[src/rtl/reorder_buffer_pkg.sv]
`default_nettype none
// ============================================================================
// Module   : reorder_buffer_pkg
// Brief    : Shared constants and pointer helper for the reorder buffer.
// Revision : 1.0 - initial release
// ============================================================================
package reorder_buffer_pkg;

    localparam int ROB_SIZE   = 16;   // includes reserved tag 0
    localparam int ROB_WIDTH  = 4;
    localparam int REG_WIDTH  = 5;
    localparam int DATA_WIDTH = 32;

    localparam logic [ROB_WIDTH-1:0] ZERO_ROB  = 4'd0;  // "no producer"
    localparam logic [ROB_WIDTH-1:0] FIRST_ROB = 4'd1;
    localparam logic [ROB_WIDTH-1:0] LAST_ROB  = 4'd15;

    localparam logic TRUE  = 1'b1;
    localparam logic FALSE = 1'b0;

    // Pointers cycle 1..15 and skip the reserved tag 0.
    function automatic logic [ROB_WIDTH-1:0] rob_next(input logic [ROB_WIDTH-1:0] ptr);
        return (ptr == LAST_ROB) ? FIRST_ROB : ptr + FIRST_ROB;
    endfunction

endpackage
`default_nettype wire

[src/rtl/reorder_buffer.sv]
`default_nettype none
// ============================================================================
// Module   : reorder_buffer
// Brief    : 15-slot in-order-commit reorder buffer with CDB capture and
//            operand forwarding. Optional macro ROB_FLUSH_EN adds a flush input.
// Revision : 1.0 - initial release
// ============================================================================
module reorder_buffer
    import reorder_buffer_pkg::*;
(
    input  logic                  clk,
    input  logic                  rst,
    input  logic                  ena,
`ifdef ROB_FLUSH_EN
    input  logic                  flush,
`endif
    input  logic                  alloc_req,
    input  logic [REG_WIDTH-1:0]  alloc_dest_reg,
    output logic                  alloc_ready,
    output logic [ROB_WIDTH-1:0]  alloc_tag,
    input  logic                  cdb_valid,
    input  logic [ROB_WIDTH-1:0]  cdb_tag,
    input  logic [DATA_WIDTH-1:0] cdb_value,
    input  logic [ROB_WIDTH-1:0]  query_tag1,
    input  logic [ROB_WIDTH-1:0]  query_tag2,
    output logic                  query_ready1,
    output logic                  query_ready2,
    output logic [DATA_WIDTH-1:0] query_value1,
    output logic [DATA_WIDTH-1:0] query_value2,
    output logic [REG_WIDTH-1:0]  out_reg_index,
    output logic [ROB_WIDTH-1:0]  out_entry_tag,
    output logic [DATA_WIDTH-1:0] out_value,
    output logic                  empty
);

    logic [ROB_SIZE-1:0]   busy_q, busy_d;
    logic [ROB_SIZE-1:0]   ready_q, ready_d;
    logic [REG_WIDTH-1:0]  dest_q  [ROB_SIZE];
    logic [REG_WIDTH-1:0]  dest_d  [ROB_SIZE];
    logic [DATA_WIDTH-1:0] value_q [ROB_SIZE];
    logic [DATA_WIDTH-1:0] value_d [ROB_SIZE];
    logic [ROB_WIDTH-1:0]  head_q, head_d;
    logic [ROB_WIDTH-1:0]  tail_q, tail_d;
    logic [ROB_WIDTH-1:0]  count_q, count_d;
    logic [REG_WIDTH-1:0]  out_reg_index_q, out_reg_index_d;
    logic [ROB_WIDTH-1:0]  out_entry_tag_q, out_entry_tag_d;
    logic [DATA_WIDTH-1:0] out_value_q, out_value_d;

    logic w_do_alloc;
    logic w_do_commit;
    logic w_cdb_hit;

    // Status outputs and the three per-cycle decisions, all from pre-edge state.
    always_comb begin
        alloc_ready   = (count_q != LAST_ROB);
        alloc_tag     = tail_q;
        empty         = (count_q == ZERO_ROB);
        w_do_alloc    = ena && alloc_req && alloc_ready;
        w_do_commit   = ena && busy_q[head_q] && ready_q[head_q];
        w_cdb_hit     = ena && cdb_valid && (cdb_tag != ZERO_ROB) && busy_q[cdb_tag];
        out_reg_index = out_reg_index_q;
        out_entry_tag = out_entry_tag_q;
        out_value     = out_value_q;
    end

    // Operand forwarding: a matching CDB broadcast beats the stored entry.
    always_comb begin
        query_ready1 = FALSE;
        query_value1 = '0;
        query_ready2 = FALSE;
        query_value2 = '0;
        if (query_tag1 != ZERO_ROB) begin
            if (cdb_valid && (cdb_tag == query_tag1)) begin
                query_ready1 = TRUE;
                query_value1 = cdb_value;
            end else begin
                query_ready1 = ready_q[query_tag1];
                query_value1 = value_q[query_tag1];
            end
        end
        if (query_tag2 != ZERO_ROB) begin
            if (cdb_valid && (cdb_tag == query_tag2)) begin
                query_ready2 = TRUE;
                query_value2 = cdb_value;
            end else begin
                query_ready2 = ready_q[query_tag2];
                query_value2 = value_q[query_tag2];
            end
        end
    end

    // Next-state: CDB capture, then head commit, then tail allocation.
    always_comb begin
        busy_d          = busy_q;
        ready_d         = ready_q;
        dest_d          = dest_q;
        value_d         = value_q;
        head_d          = head_q;
        tail_d          = tail_q;
        count_d         = count_q;
        out_reg_index_d = '0;
        out_entry_tag_d = ZERO_ROB;
        out_value_d     = out_value_q;

        if (w_cdb_hit) begin
            ready_d[cdb_tag] = TRUE;
            value_d[cdb_tag] = cdb_value;
        end
        // Commit payload comes from pre-edge contents, so a same-cycle CDB
        // write to the head cannot commit until the following edge.
        if (w_do_commit) begin
            out_reg_index_d = dest_q[head_q];
            out_entry_tag_d = head_q;
            out_value_d     = value_q[head_q];
            busy_d[head_q]  = FALSE;
            ready_d[head_q] = FALSE;
            head_d          = rob_next(head_q);
        end
        // Allocation only happens when not full, so tail never equals a
        // committing head here.
        if (w_do_alloc) begin
            busy_d[tail_q]  = TRUE;
            ready_d[tail_q] = FALSE;
            dest_d[tail_q]  = alloc_dest_reg;
            tail_d          = rob_next(tail_q);
        end
        case ({w_do_alloc, w_do_commit})
            2'b10:   count_d = count_q + FIRST_ROB;
            2'b01:   count_d = count_q - FIRST_ROB;
            default: count_d = count_q;
        endcase
`ifdef ROB_FLUSH_EN
        // Flush overrides everything above and ignores ena.
        if (flush) begin
            busy_d          = '0;
            ready_d         = '0;
            head_d          = FIRST_ROB;
            tail_d          = FIRST_ROB;
            count_d         = ZERO_ROB;
            out_reg_index_d = '0;
            out_entry_tag_d = ZERO_ROB;
            out_value_d     = '0;
        end
`endif
    end

    // State registers with asynchronous reset.
    always_ff @(posedge clk or posedge rst) begin
        if (rst) begin
            busy_q          <= '0;
            ready_q         <= '0;
            for (int i = 0; i < ROB_SIZE; i++) begin
                dest_q[i]  <= '0;
                value_q[i] <= '0;
            end
            head_q          <= FIRST_ROB;
            tail_q          <= FIRST_ROB;
            count_q         <= ZERO_ROB;
            out_reg_index_q <= '0;
            out_entry_tag_q <= ZERO_ROB;
            out_value_q     <= '0;
        end else begin
            busy_q          <= busy_d;
            ready_q         <= ready_d;
            dest_q          <= dest_d;
            value_q         <= value_d;
            head_q          <= head_d;
            tail_q          <= tail_d;
            count_q         <= count_d;
            out_reg_index_q <= out_reg_index_d;
            out_entry_tag_q <= out_entry_tag_d;
            out_value_q     <= out_value_d;
        end
    end

endmodule
`default_nettype wire
[config.mk]
export PLATFORM = asap7
export DESIGN_NAME = reorder_buffer
export DESIGN_NICKNAME = d
export VERILOG_FILES = /design/src/rtl/reorder_buffer_pkg.sv /design/src/rtl/reorder_buffer.sv
export SDC_FILE = /design/constraint.sdc
export NUM_CORES = 2
export LEC_CHECK = 0
export BUFFER_PORTS_ARGS = -buffer_cell BUFx3_ASAP7_75t_R
export CAP_MARGIN = 20
export CORE_MARGIN = 0.5
export CORE_UTILIZATION = 40
export CORNER = BC
export DETAILED_ROUTE_END_ITERATION = 10
export PLACE_DENSITY = 0.63
export SKIP_LAST_GASP = 1
export SLEW_MARGIN = 10
export SYNTH_ARGS = -nofsm -noshare
export SYNTH_HDL_FRONTEND = slang
export SYNTH_SLANG_ARGS = --single-unit
[constraint.sdc]
# times in ps, capacitances in fF
create_clock -name clk -period 2260 [get_ports clk]
set_input_delay 452 -clock clk [delete_from_list [all_inputs] [get_ports clk]]
set_output_delay 452 -clock clk [all_outputs]
set_load 1 [all_outputs]
==> reports/results.ini <==
[synth]
ys_seq_area_share_pct=36.8
syn_avg_cell_area_um2=0.125
yosys.area_share.simple_pct=22.2
synth-seq-cells=645
synth_compound_area_share_pct=31.1
synth_warnings=1
synthAdderAreaFrac_pct=0.0307
synth_top_area_cell=DFFASRHQNx1
synth_area_um2=665
synth_top_cell_area_share_pct=36.8
synthCells=5322
yosys-top-cells-area=DFFASRHQNx1, OA211x2, NAND2x1, OA21x2, BUFx2
yosysMostFrequentCell=NAND2x1
yosysUniqueCellTypes=36
synth.top_cells.by_count=NAND2x1, OA211x2, DFFASRHQNx1
ys_async_sr_fraction_pct=100
synthXorXnorAreaFrac_pct=0.436
synthFlopType=DFFASRHQNx1
synth_comb_area_leader=compound AO/OA/AOI/OAI gates

[power]
power_density_nw_per_um2=3210
leakagePower_uw=0.381
ir_drop_v=0.00135
total_power_uw=2260

[critical_path]
r2r_end=out_value[18]
critPathBufInv=4
end_kind=primary output
crit_family=buffers and inverters
crit_slowest_cell=OR4x1
path_class=input pin to primary output
critPathRequiredTime_ps=1808
r2r_cells=10
cp.depth=6
arrival_ps=871
rrSetupSlack_ps=1650
critPathMaxFanout=63
r2r-start=head_q[1]
crit_chain=BUFx8 -> BUFx3 -> BUFx3 -> OR4x1 -> OA211x2 -> BUFx3
cp_slowest_stage_delay_ps=113
crit_path_frequent_cell=BUFx3
worst_setup_path_start_kind=input pin

[floorplan]
pin_count=167
die_w_um=41.8
core_um2=1650
die_area_um2=1750
die-height_um=41.8
rows=150
initial_core_util_pct=40.3

[timing]
timing_hold_violations_final=0
final.period_utilization_pct=58.5
tightest_slew_ps=284
clock_skew_ps=11.7
hold_slack_ps=38.3
rsz0062_at_grt=false
finalWorstSetupSlack_ps=937
period_needed_ps=1323
max_freq_ghz=0.756
slew_headroom_pct=11.2
setup_tns_ps=0
setup_viol=0
slew_viol_final=0

[clock_network]
cts_root_buf=BUFx8
cts_buffers=37
cts_setup_buffers=0
cts_buffer_depth=3
htreeDepth=2
cts_resized=0
clock_sinks=645
clkLatencyLatePin_ps=85
hold_buffers=0
clk_pin_slew_ps=14
cts_tree=built

[placed_design]
post-place-ws_ps=979
dp_hpwl_um=12400
gp_congestion=0.584
portBuffers=166

[layout]
drive_gt1_share_pct=31.8
postLayoutCoreUtil_pct=42.6
nFillCells=8302
diodes=0
final_nets=5750
area_delta_synth_final_pct=5.66

[drt]
wl_m3_um=10600
post_drt_wl_per_cell_um=3.62
remaining_drc_errors=0
vias=56200
drt_iter0_drc=1733
routed-wl-m4_um=3420
vias_per_cell=9.22
routed_wirelength_um=22100
first_pass_iters=5
detail-route-antenna-nets=0
wl_m2_um=7380

[worst_hold_path]
whs_path_depth=1
holdCritStartpoint=busy_q[10]
holdPathEnd=busy_q[10]
hp-class=flip-flop to flip-flop

[global_routing]
grt_usage_pct=14.6
overflow=0
grt_pass1_wl_um=30700
first_global_vias=45600
grt_max_degree=140

[flow_run]
maxCapViolations=0

[status]
status=complete, no violations

## placed cells by master, fill, tap and decap left out, types with 34 or more instances in the layout
cell type / n
NOR2x1: 62
OAI21x1: 34
AO21x1: 408
NAND2x1: 971
BUFx16f: 36
INVx1: 477
TIEHIx1: 645
AO221x1: 50
OR3x1: 416
OA21x2: 609
BUFx3: 216
DFFASRHQNx1: 645
AND3x1: 141
OA211x2: 806
## stage by stage
stage / instances / instance area, um2
floorplan: 5966 / 693
global placement: 6026 / 686
detailed placement: 6026 / 686
CTS: 6093 / 701
global route: 6099 / 703
finish: 6099 / 703
## sequential cells by signal, summed over array words and instances (netlist names)
| signal | flops |
|---|---|
| value_q | 480 |
| alloc_tag | 4 |
| dest_q | 80 |
| out_value | 32 |
| count_q | 4 |
| head_q | 4 |
| busy_q | 16 |
| ready_q | 16 |
| out_entry_tag | 4 |
| out_reg_index | 5 |
## power by group
part           internal, uW  switching (uW)
clock network           173             171
logic                   626             565
registers               598             122
total                  1400             858
## worst max path at each step
stage | start | to | slack (ps)
after global placement | query_tag2[0] | query_value2[0] | 985
final | query_tag2[0] | query_value2[4] | 937
after CTS | query_tag2[0] | query_value2[4] | 976
after global routing | query_tag2[0] | query_value2[4] | 932
after floorplan | rst | alloc_tag[0] | 148
after detailed placement | query_tag2[0] | query_value2[4] | 979
## final cells by class
type	count	area, um2	share of cell area, %
well taps	376	11.0	1.56
clock inverters	15	1.98	0.282
inverters	485	21.4	3.04
flip-flops and latches	645	245	34.8
clock buffers	52	13.6	1.93
repair buffers	243	23.7	3.37
multi-input cells	3638	359	51.0
tie cells	645	28.2	4.01
## routing by layer
metal	track usage, %	up-vias	share of wire, %
M2	35.4	31800	33
M1	-	18600	-
M3	29.3	5395	48
M4	3.86	449	16
M6	0.0321	10	0.095
M5	2.72	27	2.8
M7	0.129	-	0.10
## cells by family after synthesis
kind of cell	Yosys count
buffers and inverters	1038
AO/OA/AOI/OAI	1939
flip-flops	645
other	1
adder cells (fa/ha/maj)	1
AND/OR/NAND/NOR	1680
XOR/XNOR	18
No activity file was read; power rests on OpenSTA's default activity.
